[config.mk]
export PLATFORM = ihp-sg13g2
export DESIGN_NAME = elm_hidden_neuron
export DESIGN_NICKNAME = d
export VERILOG_FILES = /design/src/rtl/elm_hidden_neuron.sv
export SDC_FILE = /design/constraint.sdc
export NUM_CORES = 1
export LEC_CHECK = 0
export ABC_AREA = 1
export BUFFER_PORTS_ARGS = -buffer_cell sg13g2_buf_2
export CAP_MARGIN = 20
export CORE_ASPECT_RATIO = 1.4
export CORE_MARGIN = 24
export CORE_UTILIZATION = 55
export CTS_CLUSTER_DIAMETER = 40
export DETAILED_ROUTE_END_ITERATION = 8
export PLACE_DENSITY_LB_ADDON = 0.15
export RECOVER_POWER = 25
export SLEW_MARGIN = 20
export SYNTH_ARGS = -nofsm -noshare
export SYNTH_HDL_FRONTEND = slang
export SYNTH_SLANG_ARGS = --single-unit
export TNS_END_PERCENT = 30
[constraint.sdc]
create_clock -name clk -period 4.7 [get_ports clk]
set_clock_uncertainty 0.05 [all_clocks]
set_input_delay 0.47 -clock clk [delete_from_list [all_inputs] [get_ports clk]]
set_output_delay 0.47 -clock clk [all_outputs]
set_load 0.05 [all_outputs]
[src/rtl/elm_hidden_neuron.sv]
// ---------------------------------------------------------------------------
// elm_hidden_neuron
// Hidden-layer neuron datapath. It takes a serial input vector and reads one
// weight per element from a 1-cycle-latency weight memory. It then does a
// saturating multiply-accumulate, adds the bias and drives the activated
// result for one cycle with outvalid.
//
// Optional feature macro: RELU_EN
//   defined   -> out = max(0, saturated result)
//   undefined -> linear output, negative results passed through
// ---------------------------------------------------------------------------
module elm_hidden_neuron #(
    parameter int neuronNo       = 19,
    parameter int layerNo        = 1,
    parameter int numWeight      = 784,
    parameter int addressWidth   = 10,
    parameter int dataWidth      = 16,
    parameter int weightIntWidth = 4
) (
    input  logic                        clk,
    input  logic                        rst,
    input  logic signed [dataWidth-1:0] myinput,
    input  logic                        myinputValid,
    input  logic signed [dataWidth-1:0] bias,
    output logic                        ren,
    output logic [addressWidth:0]       raddr,
    input  logic signed [dataWidth-1:0] wout,
    output logic                        busy,
    output logic signed [dataWidth-1:0] out,
    output logic                        outvalid
);

    localparam int ACC_W = 2 * dataWidth;
    localparam int FRAC  = dataWidth - weightIntWidth;

    localparam logic [addressWidth:0] LAST_IDX = (addressWidth + 1)'(numWeight - 1);
    localparam logic [addressWidth:0] CNT_ONE  = (addressWidth + 1)'(1);

    localparam logic [ACC_W-1:0]     ACC_MAX = {1'b0, {(ACC_W - 1){1'b1}}};
    localparam logic [ACC_W-1:0]     ACC_MIN = {1'b1, {(ACC_W - 1){1'b0}}};
    localparam logic [dataWidth-1:0] OUT_MAX = {1'b0, {(dataWidth - 1){1'b1}}};
    localparam logic [dataWidth-1:0] OUT_MIN = {1'b1, {(dataWidth - 1){1'b0}}};

    // Labels carry no function; they are only sanity-checked with the sizing.
    if (numWeight < 1 || numWeight > 2 ** (addressWidth + 1) || neuronNo < 0 || layerNo < 0)
    begin : g_param_check
        $error("elm_hidden_neuron: illegal parameter set");
    end

    typedef enum logic [1:0] {
        IDLE  = 2'd0,
        RUN   = 2'd1,
        DRAIN = 2'd2
    } state_t;

    // Signed add with clamping; the MSB of the result flags an overflow.
    function automatic logic [ACC_W:0] sat_add(input logic [ACC_W-1:0] a,
                                               input logic [ACC_W-1:0] b);
        logic [ACC_W:0] s;
        s = {a[ACC_W-1], a} + {b[ACC_W-1], b};
        if (s[ACC_W] != s[ACC_W-1]) begin
            sat_add = {1'b1, (s[ACC_W] ? ACC_MIN : ACC_MAX)};
        end else begin
            sat_add = {1'b0, s[ACC_W-1:0]};
        end
    endfunction

    state_t                     state_q, state_d;
    logic [addressWidth:0]      count_q, count_d;

    // Stage 1: input delayed to line up with the weight returned by memory.
    logic signed [dataWidth-1:0] x_q;
    logic                        v1_q, l1_q;
    // Stage 2: registered product.
    logic signed [ACC_W-1:0]     prod_q;
    logic                        v2_q, l2_q;
    // Stage 3: accumulator, sticky once it has clamped.
    logic signed [ACC_W-1:0]     acc_q;
    logic                        acc_sat_q;
    logic                        l3_q;
    // Stage 4: activated output.
    logic signed [dataWidth-1:0] out_q;
    logic                        outvalid_q;

    logic                        accept;
    logic                        last_elem;
    logic signed [ACC_W-1:0]     prod_full;
    logic [ACC_W:0]              acc_sum;
    logic [ACC_W-1:0]            bias_ext;
    logic [ACC_W:0]              bias_sum;
    logic signed [ACC_W-1:0]     biased;
    logic signed [ACC_W-1:0]     shifted;
    logic [ACC_W-dataWidth:0]    upper;
    logic [dataWidth-1:0]        sat_res;
    logic [dataWidth-1:0]        final_out;

    // Elements are taken whenever valid arrives outside DRAIN.
    assign accept    = myinputValid && (state_q != DRAIN);
    assign last_elem = accept && (count_q == LAST_IDX);

    assign ren      = accept;
    assign raddr    = count_q;
    assign busy     = (state_q != IDLE);
    assign out      = out_q;
    assign outvalid = outvalid_q;

    // State and element-count register.
    always_ff @(posedge clk) begin
        // NOTE: sequential state uses non-blocking assignments so all registers update from pre-edge values.
        if (rst) begin
            state_q <= IDLE;
            count_q <= '0;
        end else begin
            state_q <= state_d;
            count_q <= count_d;
        end
    end

    // Next-state logic: count elements, move to DRAIN after the last one,
    // and go back to IDLE once the result has been presented.
    always_comb begin
        // NOTE: every output of this block gets a default first, so no path can infer a latch.
        state_d = state_q;
        count_d = count_q;
        unique case (state_q)
            IDLE, RUN: begin
                if (accept) begin
                    if (last_elem) begin
                        count_d = '0;
                        state_d = DRAIN;
                    end else begin
                        count_d = count_q + CNT_ONE;
                        state_d = RUN;
                    end
                end
            end
            DRAIN: begin
                if (outvalid_q) begin
                    state_d = IDLE;
                end
            end
            default: begin
                state_d = IDLE;
                count_d = '0;
            end
        endcase
    end

    // Arithmetic: product, accumulate, bias add, output slice and activation.
    always_comb begin
        prod_full = $signed({{(ACC_W - dataWidth){x_q[dataWidth-1]}}, x_q}) *
                    $signed({{(ACC_W - dataWidth){wout[dataWidth-1]}}, wout});
        acc_sum   = sat_add(acc_q, prod_q);
        bias_ext  = {{(ACC_W - dataWidth){bias[dataWidth-1]}}, bias} << FRAC;
        bias_sum  = sat_add(acc_q, bias_ext);
        biased    = $signed(bias_sum[ACC_W-1:0]);
        shifted   = biased >>> FRAC;
        upper     = shifted[ACC_W-1:dataWidth-1];
        // The slice is only exact when the discarded upper bits are pure sign copies.
        if (bias_sum[ACC_W] || !((&upper) || (~|upper))) begin
            sat_res = biased[ACC_W-1] ? OUT_MIN : OUT_MAX;
        end else begin
            sat_res = shifted[dataWidth-1:0];
        end
`ifdef RELU_EN
        final_out = sat_res[dataWidth-1] ? '0 : sat_res;
`else
        final_out = sat_res;
`endif
    end

    // Datapath pipeline; a reset throws away all in-flight work.
    always_ff @(posedge clk) begin
        if (rst) begin
            x_q        <= '0;
            v1_q       <= 1'b0;
            l1_q       <= 1'b0;
            prod_q     <= '0;
            v2_q       <= 1'b0;
            l2_q       <= 1'b0;
            acc_q      <= '0;
            acc_sat_q  <= 1'b0;
            l3_q       <= 1'b0;
            out_q      <= '0;
            outvalid_q <= 1'b0;
        end else begin
            v1_q <= accept;
            l1_q <= last_elem;
            if (accept) begin
                x_q <= myinput;
            end

            v2_q <= v1_q;
            l2_q <= l1_q;
            if (v1_q) begin
                prod_q <= prod_full;
            end

            l3_q <= l2_q;
            if (outvalid_q) begin
                acc_q     <= '0;
                acc_sat_q <= 1'b0;
            end else if (v2_q && !acc_sat_q) begin
                acc_q     <= $signed(acc_sum[ACC_W-1:0]);
                acc_sat_q <= acc_sum[ACC_W];
            end

            outvalid_q <= l3_q;
            if (l3_q) begin
                out_q <= final_out;
            end
        end
    end

endmodule

Yosys cells after proc, flatten, opt, wreduce, memory -nomap -nowiden
Cells that the tools add are included.
Widths: inputs -> output; s select.
Word-level totals
  logic and storage cells: 55
  register bits after elaboration: 116
  input bits: 51
Operators by class
  add/sub/neg operators: 3
  multipliers: 1
  bitwise gates (word level): 1
  reduce and logical (&&, ||, !) cells: 16
  muxes and demuxes: 13
  eq/ne operators: 8
Operator list (number)
  $mux 33: 2
  $mux 32: 2
  $add 32x28->33: 1
  $add 32x32->33: 1
  $mul 16x16->32: 1
  $mux 16: 2
  $mux 11: 2
  $pmux 11 s2: 1
  $add 11x1->11 const B: 1
  $eq 11x10->1 const B: 1
  $mux 2: 3
  $ne 2x2->1 const B: 3
  $reduce_and 5->1: 1
  $reduce_or 5->1: 1
  $pmux 2 s2: 1
  $reduce_and 2->1: 2
  $reduce_or 2->1: 2
  $logic_and 1x1->1: 3
  $logic_not 1->1: 3
  $eq 2x1->1 const B: 1
  $eq 2x2->1 const B: 1
  $logic_not 2->1: 1
  $logic_or 1x1->1: 2
  $ne 1x1->1: 2
  2 further kinds: 2

Longest topological paths before layout
Gate-level depths: netlist (run 1).
  depth in word-level cells: 9
  mapped depth: 53

Least setup slack after synthesis (run 1)
No wires, ideal clock.
  path kind: input -> register
  from: input port wout[14]
  to: register prod_q[31]
  required time: 4.532 ns
  stages: 36
  arrival time: 3.575 ns
  library setup time: 0.118 ns
  path slack: 0.957 ns
  cell sequence: buf_2 buf_4 nand2_1 xnor2_1 a21oi_1 xnor2_1 xor2_1 xor2_1 xor2_1 xor2_1 xor2_1 xor2_1 xor2_1 xor2_1 xor2_1 inv_1 nand2_1 nor2b_1 nor2b_1 nand2_2 nand2_2 nand2_2 nand2_2 nand2_2 nand2_2 nand2_2 nand2_2 nand2_2 nand2_2 nand2_2 nand2_2 nand2_2 nand2_1 nand2_2 nor2b_2 nor2b_2
On the way
  longest elaborated chain between the ends: 1
RTL lines
  start: declaration: line 27  | input logic signed [dataWidth-1:0] wout,
  $mul 16x16->32: line 151  | prod_full = $signed({{(ACC_W - dataWidth){x_q[dataWidth-1]}}, x_q}) *
  end signal: assignment: line 196  | prod_q <= prod_full;
  end: declaration: line 75  | logic signed [ACC_W-1:0] prod_q;
No other way between the ends.
A chain may end at the register's enable or synchronous reset.

Worst setup path after layout (run 1)
  from: register x_q[7]
  to: register prod_q[31]
On the way
  longest elaborated chain between the ends: 1
RTL lines
  start: declaration: line 72  | logic signed [dataWidth-1:0] x_q;
  start signal: assignment: line 190  | x_q <= myinput;
  $mul 16x16->32: line 151
No other way between the ends.

==> results.json, run 1 <==
{
  "status": "finished, violations left",
  "violations": "fanout limit",
  "reg2reg_to": "prod_q[31]$_SDFFE_PP0P_",
  "clk_latency_ns": 0.30,
  "grtUsageTotal_pct": 9.33,
  "tightestPinTransition_ns": 0.404,
  "vias_per_cell": 5.58,
  "antenna_left": 0,
  "r2r-start": "x_q[7]$_SDFFE_PP0P_",
  "cts_inserted_buffers": 49,
  "route.metal4.wl_mm": 2.89,
  "yosys-top-cells-area": "dfrbpq_1 (17%), xnor2_1 (13%), nand2_1 (13%), xor2_1 (11%), a21oi_1 (6.7%)",
  "numClockSinks": 116,
  "yosysSeqAreaShare_pct": 17.3,
  "critPathRequiredTime_ns": 4.83,
  "rrSetupSlack_ns": 0.51,
  "worstHoldPathCells": 1,
  "wire_per_inst_um": 19.1,
  "h-tree-depth": 5,
  "syn_area_per_cell_sq_um": 11.1,
  "max_stage_delay_ns": 0.30,
  "n_antenna_cell": 0,
  "setup_tns_ns": 0,
  "antenna_found_initial": 0,
  "comb_power_share_pct": 58.2,
  "whs_ns": 0.203,
  "core-area_sq_um": 58500,
  "p_seq_share_pct": 18.0,
  "gp_congestion": 0.496,
  "dp_cells": 3114,
  "first_pass_iters": 5,
  "grt_pass1_wl_mm": 99.0,
  "die_area_sq_um": 85800,
  "synth_top_area_share_pct": 17.3,
  "yosys.area.top_type": "dfrbpq_1",
  "max_cap_violations": 0,
  "cts_setup_buffers": 0,
  "slew_violations": 0,
  "net-switching-power_mw": 3.29,
  "crit_top_cell": "nand2_2",
  "stdcell_area_sq_um": 35600,
  "crit_fanout": 8,
  "fmax_mhz": 238,
  "ys_ff_latch": 116,
  "fp.dieH_um": 337,
  "hold_violations": 0,
  "crit_type": "reg -> reg",
  "row_count": 75,
  "num_vias": 17700,
  "grt-ovfl-total": 0,
  "totalPowerFinal_mw": 8.53,
  "cts_resized": 0,
  "wl_metal2_mm": 35.0,
  "synthCells": 2947,
  "syn_to_final_growth_pct": 8.51,
  "place_area_sq_um": 33400,
  "drcViolationCount": 0,
  "instances_no_fill": 3175,
  "p_int_mw": 5.24,
  "yosysUniqueCellTypes": 34,
  "io_pins": 81,
  "tap_cells": 0,
  "finalNetCount": 3216,
  "yosys_warnings": 1,
  "post-route-period-util_pct": 89.2,
  "layout-drive-gt1-share_pct": 6.46,
  "ff2ff_path_depth": 43,
  "clkPwrFrac_pct": 23.8,
  "setup_viol": 0,
  "initial_utilization_pct": 56.1,
  "hp-class": "reg -> reg",
  "whs_endpoint": "l2_q$_SDFF_PP0_",
  "cts_max_path_buffers": 3,
  "drt_iter0_markers": 984,
  "synth_area_sq_um": 32800,
  "cts_tree": "built",
  "crit_slowest_cell": "dfrbpq_1",
  "wl_metal3_mm": 22.7,
  "first_global_vias": 16700,
  "clock-root-buffer": "buf_16",
  "grt_max_degree": 17,
  "die_width_um": 254,
  "wl_mm": 60.7,
  "cts_hold_buffers": 0,
  "min_period_ns": 4.19,
  "io_buffers": 80,
  "endpoint_kind": "register",
  "arrival_ns": 4.32,
  "path_clk_slew_ns": 0.02,
  "cp-start-kind": "register",
  "switching_share_pct": 38.6,
  "dp_hpwl_mm": 51.2,
  "powerDensity_nw_per_um2": 240,
  "drv_fanout": 1,
  "total_leakage_power_nw": 1580,
  "grt_setup_unrepaired": "false",
  "holdCritStartpoint": "l1_q$_SDFF_PP0_",
  "slew_headroom_pct": 83.9,
  "ir_worst_vdd_uv": 9230
}
cell families (layout without fill, tap and decap cells):
logic type	Yosys count	count (layout)	share of synthesized area, %
xor gates and xnor gates	538	538	23.8
buffers and inverters	451	564	10.8
DFF	116	116	17.3
AOI/OAI and AO/OA	506	506	14.9
and+or+nand+nor	1335	1335	33.1
other	1	116	0.0221
through the flow:
step                util [%]  worst slack, ns
floorplan                  -            0.957
global placement        57.0            0.494
detailed placement      57.0            0.362
CTS                     61.0            0.529
global route            60.9            0.124
finish                  60.9            0.506
synth_stat cells:
master,count
nand2_1,579
xnor2_1,299
inv_1,298
a21oi_1,244
xor2_1,239
nor2_1,233
o21ai_1,172
nand3_1,152
dfrbpq_1,116
nand2b_1,80
and2_1,76
buf_1,71
nand2_2,71
a21o_1,67
nor2b_1,67
buf_2,36
nor3_1,27
buf_8,19
or2_1,19
a22oi_1,15
buf_4,12
buf_16,9
nand2b_2,9
a21oi_2,8
nand3b_1,8
inv_2,4
nand4_1,4
nor2b_2,3
and2_2,2
inv_4,2
nor2_2,2
nor4_1,2
and3_1,1
tiehi,1
sequential cells by signal, indices dropped and copies added (netlist names), 2 cells and up:
register / cells
acc_q: 32
prod_q: 32
out: 16
x_q: 16
raddr: 11
state_q: 2
per-layer routing:
layer	up-vias	track usage, %	part of all wire, %
Metal4	4	0.290	4.8
Metal2	7628	25.7	58
Metal5	-	0	0.013
Metal1	9638	-	-
Metal3	456	12.8	37
worst max-delay path: cells and delay by family (launching register included):
family / cells / cell delay (ns)
simple gates: 33 / 2.09
xor+xnor: 8 / 1.30
buf+inv: 2 / 0.32
flops: 1 / 0.30
power by group through the flow:
| stage | combinational, mW | sequential (mW) | clock [mW] |
|---|---|---|---|
| after floorplan | 4.35 | 1.51 | 0 |
| after detailed placement | 4.95 | 1.55 | 0 |
| after CTS | 4.97 | 1.54 | 2.05 |
| after global routing | 5.53 | 1.55 | 2.11 |
| final | 4.97 | 1.54 | 2.03 |
| after global placement | 4.83 | 1.54 | 0 |
layout by cell type, fill, tap and decap left out:
master / n
nor4_1: 2
and2_2: 2
nor2b_1: 67
xnor2_1: 299
a21oi_1: 244
buf_2: 55
inv_4: 2
nor3_1: 27
nand2_2: 71
buf_1: 144
or2_1: 19
nor2_2: 2
nand2_1: 579
xor2_1: 239
nand4_1: 4
a21oi_2: 8
a22oi_1: 15
inv_1: 310
o21ai_1: 172
buf_16: 49
a21o_1: 67
nand3_1: 152
nand3b_1: 8
nand2b_2: 9
nand2b_1: 80
dfrbpq_1: 116
nor2_1: 233
and2_1: 76
nor2b_2: 3
tiehi: 116
and3_1: 1
inv_2: 4
worst max-delay path by stage:
| stage | from | to |
|---|---|---|
| after floorplan | wout[14] | prod_q[31]$_SDFFE_PP0P_ |
| after global placement | wout[15] | prod_q[31]$_SDFFE_PP0P_ |
| after detailed placement | wout[4] | prod_q[31]$_SDFFE_PP0P_ |
| after CTS | x_q[7]$_SDFFE_PP0P_ | prod_q[31]$_SDFFE_PP0P_ |
| after global routing | x_q[7]$_SDFFE_PP0P_ | prod_q[31]$_SDFFE_PP0P_ |
| final | x_q[7]$_SDFFE_PP0P_ | prod_q[31]$_SDFFE_PP0P_ |
cell type report:
| type | instances | area [sq um] |
|---|---|---|
| tie cells | 116 | 842 |
| clock inverters | 12 | 65.3 |
| repair buffers | 199 | 1540 |
| multi-input cells | 2379 | 23600 |
| flip-flops and latches | 116 | 5680 |
| clock buffers | 49 | 2220 |
| inverters | 304 | 1670 |
| fillers | 3450 | 22900 |
Note: power is estimated with default switching activity, not from simulation.
==> run 2: changes to the inputs <==
--- a/config.mk
+++ b/config.mk
@@ -10,7 +10,7 @@
 export CAP_MARGIN = 20
 export CORE_ASPECT_RATIO = 1.4
 export CORE_MARGIN = 24
-export CORE_UTILIZATION = 55
+export CORE_UTILIZATION = 66
 export CTS_CLUSTER_DIAMETER = 40
 export DETAILED_ROUTE_END_ITERATION = 8
 export PLACE_DENSITY_LB_ADDON = 0.15
==> run 2 against run 1 <==
  * The flow still finishes with violations (fanout limit)
  * Worst hold slack improved by 0.0014 ns
  * Sequential power about the same
  * Total power fell by 6.8%
  * Global-route usage rose by 1.4 points
  * First-iteration DRC count increased by 13%
  * Design area shrank 1.9%
  * Clock power down 29%
  * Fmax down 1.3%
  * Count of clock-buffer cells in the layout unchanged
  * Critical path depth is 2 lower
  * Die area is 14% lower
  * Cell count grew 0.13%
  * Critical path type unchanged
  * Highest routed layer unchanged
==> results.json, run 2 (synthesis results as in run 1) <==
{
  "status": "finished, violations left",
  "violations": "fanout limit",
  "crit_top_cell": "nand2_1",
  "post-route-period-util_pct": 90.5,
  "grt_max_degree": 17,
  "min_period_ns": 4.25,
  "endpoint_kind": "register",
  "first_pass_iters": 5,
  "clock-root-buffer": "buf_8",
  "cts_max_path_buffers": 3,
  "fmax_mhz": 235,
  "layout_common_cells": "nand2_1 (579), inv_1 (310), xnor2_1 (299), a21oi_1 (244), xor2_1 (239)",
  "wire_per_inst_um": 19.1,
  "cts_tree": "built",
  "path_delay_family": "simple AND/OR/NAND/NOR gates",
  "powerDensity_nw_per_um2": 228,
  "arrival_ns": 4.43,
  "tightestPinTransition_ns": 0.416,
  "die_width_um": 236,
  "drv_fanout": 1,
  "r2r-start": "prod_q[0]$_SDFFE_PP0P_",
  "critPathRequiredTime_ns": 4.88,
  "path_clk_slew_ns": 0.02,
  "clk_latency_ns": 0.37,
  "cts_inserted_buffers": 49,
  "crit_cells": 41,
  "syn_to_final_growth_pct": 6.44,
  "rrSetupSlack_ns": 0.45,
  "antenna_left": 0,
  "finalNetCount": 3220,
  "cp-start-kind": "register",
  "crit_fanout": 8,
  "io_buffers": 80,
  "fp.dieH_um": 312,
  "tap_cells": 0,
  "max_cap_violations": 0,
  "grt_pass1_wl_mm": 99.2,
  "reg2reg_to": "acc_q[7]$_SDFFE_PP0P_",
  "grt-ovfl-total": 0,
  "h-tree-depth": 5,
  "drcViolationCount": 0,
  "io_pins": 81,
  "hp-class": "reg -> reg",
  "reg_top3": "acc_q x32, prod_q x32",
  "n_antenna_cell": 0,
  "gp_congestion": 0.485,
  "die_area_sq_um": 73800,
  "max_stage_delay_ns": 0.21,
  "setup_tns_ns": 0,
  "crit_end": "acc_q[7]$_SDFFE_PP0P_",
  "layout-drive-gt1-share_pct": 6.51,
  "hold_violations": 0,
  "slew_headroom_pct": 83.4,
  "antenna_found_initial": 0,
  "row_count": 69,
  "startpoint": "prod_q[0]$_SDFFE_PP0P_",
  "numClockSinks": 116,
  "total_leakage_power_nw": 1050,
  "grt_setup_unrepaired": "false",
  "cts_resized": 0,
  "crit_slowest_cell": "buf_1",
  "ir_worst_vdd_uv": 6980,
  "final_common_cell": "nand2_1",
  "crit_buf_inv": 3,
  "cts_hold_buffers": 0,
  "wl_mm": 60.7,
  "slew_violations": 0,
  "first_global_vias": 16700,
  "setup_viol": 0,
  "vias_per_cell": 5.66,
  "num_vias": 18000,
  "ff2ff_path_depth": 41,
  "whs_ns": 0.204,
  "grtUsageTotal_pct": 10.8,
  "fillCellCount": 2610,
  "initial_utilization_pct": 66.9,
  "dp_hpwl_mm": 51.2,
  "core-area_sq_um": 49100,
  "drt_iter0_markers": 1108,
  "crit_type": "reg -> reg"
}
run 2: through the flow:
step / area (sq um) / std cells / util, % / power (mW) / worst slack [ns]
2_1_floorplan: 33700 / 3062 / - / 5.87 / 0.957
3_3_place_gp: 33400 / 3114 / 68.0 / 6.34 / 0.486
3_5_place_dp: 33400 / 3114 / 68.0 / 6.48 / 0.360
4_1_cts: 34900 / 3175 / 71.2 / 7.96 / 0.369
5_1_grt: 34900 / 3179 / 71.2 / 8.60 / 0.0269
6_report: 34900 / 3179 / 71.2 / 7.96 / 0.449
run 2: repair_timing:
item                                    in CTS  in global routing
endpoints found under the hold margin        0                  0
endpoints found under the setup margin       0                  1
setup buffers                                0                  4
run 2: final cells by class:
class | instances | area, sq um | area share [%]
Inverter | 304 | 1670 | 4.79
Clock inverter | 12 | 65.3 | 0.187
Clock buffer | 49 | 1500 | 4.30
Sequential cell | 116 | 5680 | 16.3
Multi-Input combinational cell | 2379 | 23600 | 67.5
Tie cell | 116 | 842 | 2.41
Timing Repair Buffer | 203 | 1580 | 4.53
run 2: per-layer routing:
layer,up-vias,GRT usage (%),wire (um)
Metal4,4,0.635,4430
Metal5,-,0,24
Metal3,653,13.9,21400
Metal1,9642,-,-
Metal2,7685,30.2,34900
run 2: how the worst min path moves through the flow:
stage	startpoint	to	cells after the start
after detailed placement	l2_q$_SDFF_PP0_	l3_q$_SDFF_PP0_	1
after CTS	rst	l3_q$_SDFF_PP0_	2
after global routing	l2_q$_SDFF_PP0_	l3_q$_SDFF_PP0_	1
after global placement	l2_q$_SDFF_PP0_	l3_q$_SDFF_PP0_	1
after floorplan	l1_q$_SDFF_PP0_	l2_q$_SDFF_PP0_	1
final	l2_q$_SDFF_PP0_	l3_q$_SDFF_PP0_	1
run 2: power breakdown:
part	switching, mW	total [mW]	internal (mW)
registers	0.0666	1.54	1.47
clock network	0.423	1.44	1.02
logic	2.72	4.98	2.25
total	3.21	7.96	4.74
==> run 3: changes to the inputs <==
--- a/config.mk
+++ b/config.mk
@@ -10,10 +10,10 @@
 export CAP_MARGIN = 20
 export CORE_ASPECT_RATIO = 1.4
 export CORE_MARGIN = 24
-export CORE_UTILIZATION = 66
+export CORE_UTILIZATION = 50
 export CTS_CLUSTER_DIAMETER = 40
 export DETAILED_ROUTE_END_ITERATION = 8
-export PLACE_DENSITY_LB_ADDON = 0.15
+export PLACE_DENSITY = 0.77
 export RECOVER_POWER = 25
 export SLEW_MARGIN = 20
 export SYNTH_ARGS = -nofsm -noshare
==> run 3 against run 2 <==
  * The run still ends with fanout limit unresolved
  * Cell count shrank 0.13%
  * Flip-flop and latch count unchanged
  * Critical path depth increased by 6
  * Fmax is 0.83% higher
  * Non-clock buffer count down 4
==> results.json, run 3 (synthesis results as in run 1) <==
{
  "status": "finished, violations left",
  "violations": "fanout limit",
  "vias_per_cell": 5.59,
  "min_period_ns": 4.22,
  "drv_fanout": 1,
  "tap_cells": 0,
  "drt_iter0_markers": 1006,
  "route.metal4.wl_mm": 3.28,
  "fmax_mhz": 237,
  "path_clk_slew_ns": 0.02,
  "post-route-period-util_pct": 89.7,
  "grtUsageTotal_pct": 8.43,
  "powerDensity_nw_per_um2": 238,
  "hp-class": "reg -> reg",
  "io_pins": 81,
  "grt_pass1_wl_mm": 98.2,
  "worstHoldPathCells": 1,
  "fillCellCount": 3816,
  "antenna_found_initial": 0,
  "max_cap_violations": 0,
  "crit_slowest_cell": "dfrbpq_1",
  "grt-ovfl-total": 0,
  "wl_metal2_mm": 34.0,
  "rrSetupSlack_ns": 0.48,
  "clk_latency_ns": 0.29,
  "dp_cells": 3114,
  "die_width_um": 265,
  "tightestPinTransition_ns": 0.415,
  "totalPowerFinal_mw": 8.48,
  "hold_violations": 0,
  "cp-start-kind": "register",
  "row_count": 79,
  "slew_violations": 0,
  "setup_viol": 0,
  "setup_tns_ns": 0,
  "crit_type": "reg -> reg",
  "critPathRequiredTime_ns": 4.82,
  "h-tree-depth": 5,
  "gp_congestion": 0.494,
  "cts_inserted_buffers": 49,
  "total_leakage_power_nw": 1990,
  "crit_fanout": 8,
  "endpoint_kind": "register",
  "instances_no_fill": 3175,
  "reg_top3": "acc_q x32, prod_q x32",
  "wl_mm": 59.5,
  "ir_worst_vdd_uv": 16100,
  "num_vias": 17700,
  "wl_metal3_mm": 22.2,
  "finalNetCount": 3216,
  "layout-drive-gt1-share_pct": 6.71,
  "core-area_sq_um": 64600,
  "reg2reg_to": "prod_q[31]$_SDFFE_PP0P_",
  "antenna_left": 0,
  "holdCritStartpoint": "l2_q$_SDFF_PP0_",
  "numClockSinks": 116,
  "crit_top_cell": "nand2_2",
  "cts_tree": "built",
  "syn_to_final_growth_pct": 8.57,
  "final_common_cell": "nand2_1",
  "max_stage_delay_ns": 0.29,
  "ff2ff_path_depth": 47,
  "io_buffers": 80,
  "drcViolationCount": 0,
  "die_area_sq_um": 92900,
  "arrival_ns": 4.34,
  "first_global_vias": 16700,
  "initial_utilization_pct": 50.8,
  "clock-root-buffer": "buf_16",
  "cts_max_path_buffers": 3,
  "dp_hpwl_mm": 50.1,
  "fp.dieH_um": 351,
  "first_pass_iters": 5,
  "slew_headroom_pct": 83.5,
  "grt_max_degree": 17,
  "grt_setup_unrepaired": "false",
  "wire_per_inst_um": 18.7,
  "r2r-start": "x_q[5]$_SDFFE_PP0P_",
  "n_antenna_cell": 0,
  "whs_endpoint": "l3_q$_SDFF_PP0_",
  "layout_common_cells": "nand2_1 (579), inv_1 (310), xnor2_1 (299), a21oi_1 (244), xor2_1 (239)"
}
## run 3: changes by cell type in the layout (fill, tap and decap cells not counted), sizes merged
cell / change
buf: -4
## run 3: how the worst max path moves through the flow
stage	startpoint	end	slack (ns)	cells past startpoint
4_1_cts	x_q[3]$_SDFFE_PP0P_	prod_q[31]$_SDFFE_PP0P_	0.46	50
6_report	x_q[5]$_SDFFE_PP0P_	prod_q[31]$_SDFFE_PP0P_	0.48	47
2_1_floorplan	wout[14]	prod_q[31]$_SDFFE_PP0P_	0.96	36
3_3_place_gp	wout[4]	prod_q[31]$_SDFFE_PP0P_	0.42	41
3_5_place_dp	wout[5]	prod_q[31]$_SDFFE_PP0P_	0.28	45
5_1_grt	x_q[4]$_SDFFE_PP0P_	prod_q[31]$_SDFFE_PP0P_	0.002	45
## run 3: layout make-up
class	instances	area, sq um	share of cell area [%]
multi-input combinational	2379	23600	66.2
sequential	116	5680	15.9
clock buffer	49	2220	6.24
inverter	304	1670	4.69
timing repair buffer	199	1560	4.39
tie	116	842	2.36
clock inverter	12	65.3	0.183
## run 3: metal layers
layer,GRT usage (%),share of wire (%),vias to the layer above
Metal3,11.6,37,582
Metal4,0.241,5.5,2
Metal1,-,-,9637
Metal5,0,0.0017,-
Metal2,23.0,57,7527
## run 3: report_power, final
group | internal (mW) | switching [mW]
Combinational | 2.25 | 2.68
Clock | 1.51 | 0.500
Sequential | 1.47 | 0.0611
## run 3: what timing repair did
action | CTS | global route
gates resized for setup | 0 | 2
hold buffers | 0 | 0
endpoints found under the setup margin | 0 | 2
setup buffers | 0 | 0
## run 3: metrics by stage
| step | hold WS (ns) | area (sq um) | setup WS [ns] | util [%] |
|---|---|---|---|---|
| after detailed placement | 0.202 | 33400 | 0.284 | 51.7 |
| after global routing | 0.217 | 35600 | 0.00241 | 55.1 |
| after floorplan | 0.196 | 33700 | 0.957 | - |
| after global placement | 0.197 | 33400 | 0.419 | 51.7 |
| after CTS | 0.207 | 35700 | 0.461 | 55.2 |
| final | 0.207 | 35600 | 0.483 | 55.1 |
## run 3: worst max-delay path, delay by kind of cell, from the launching register on
family          cells  cell delay, ns
compound gates      1            0.20
xor+xnor            2            0.29
buf+inv             2            0.33
flops               1            0.29
simple gates       42            2.96
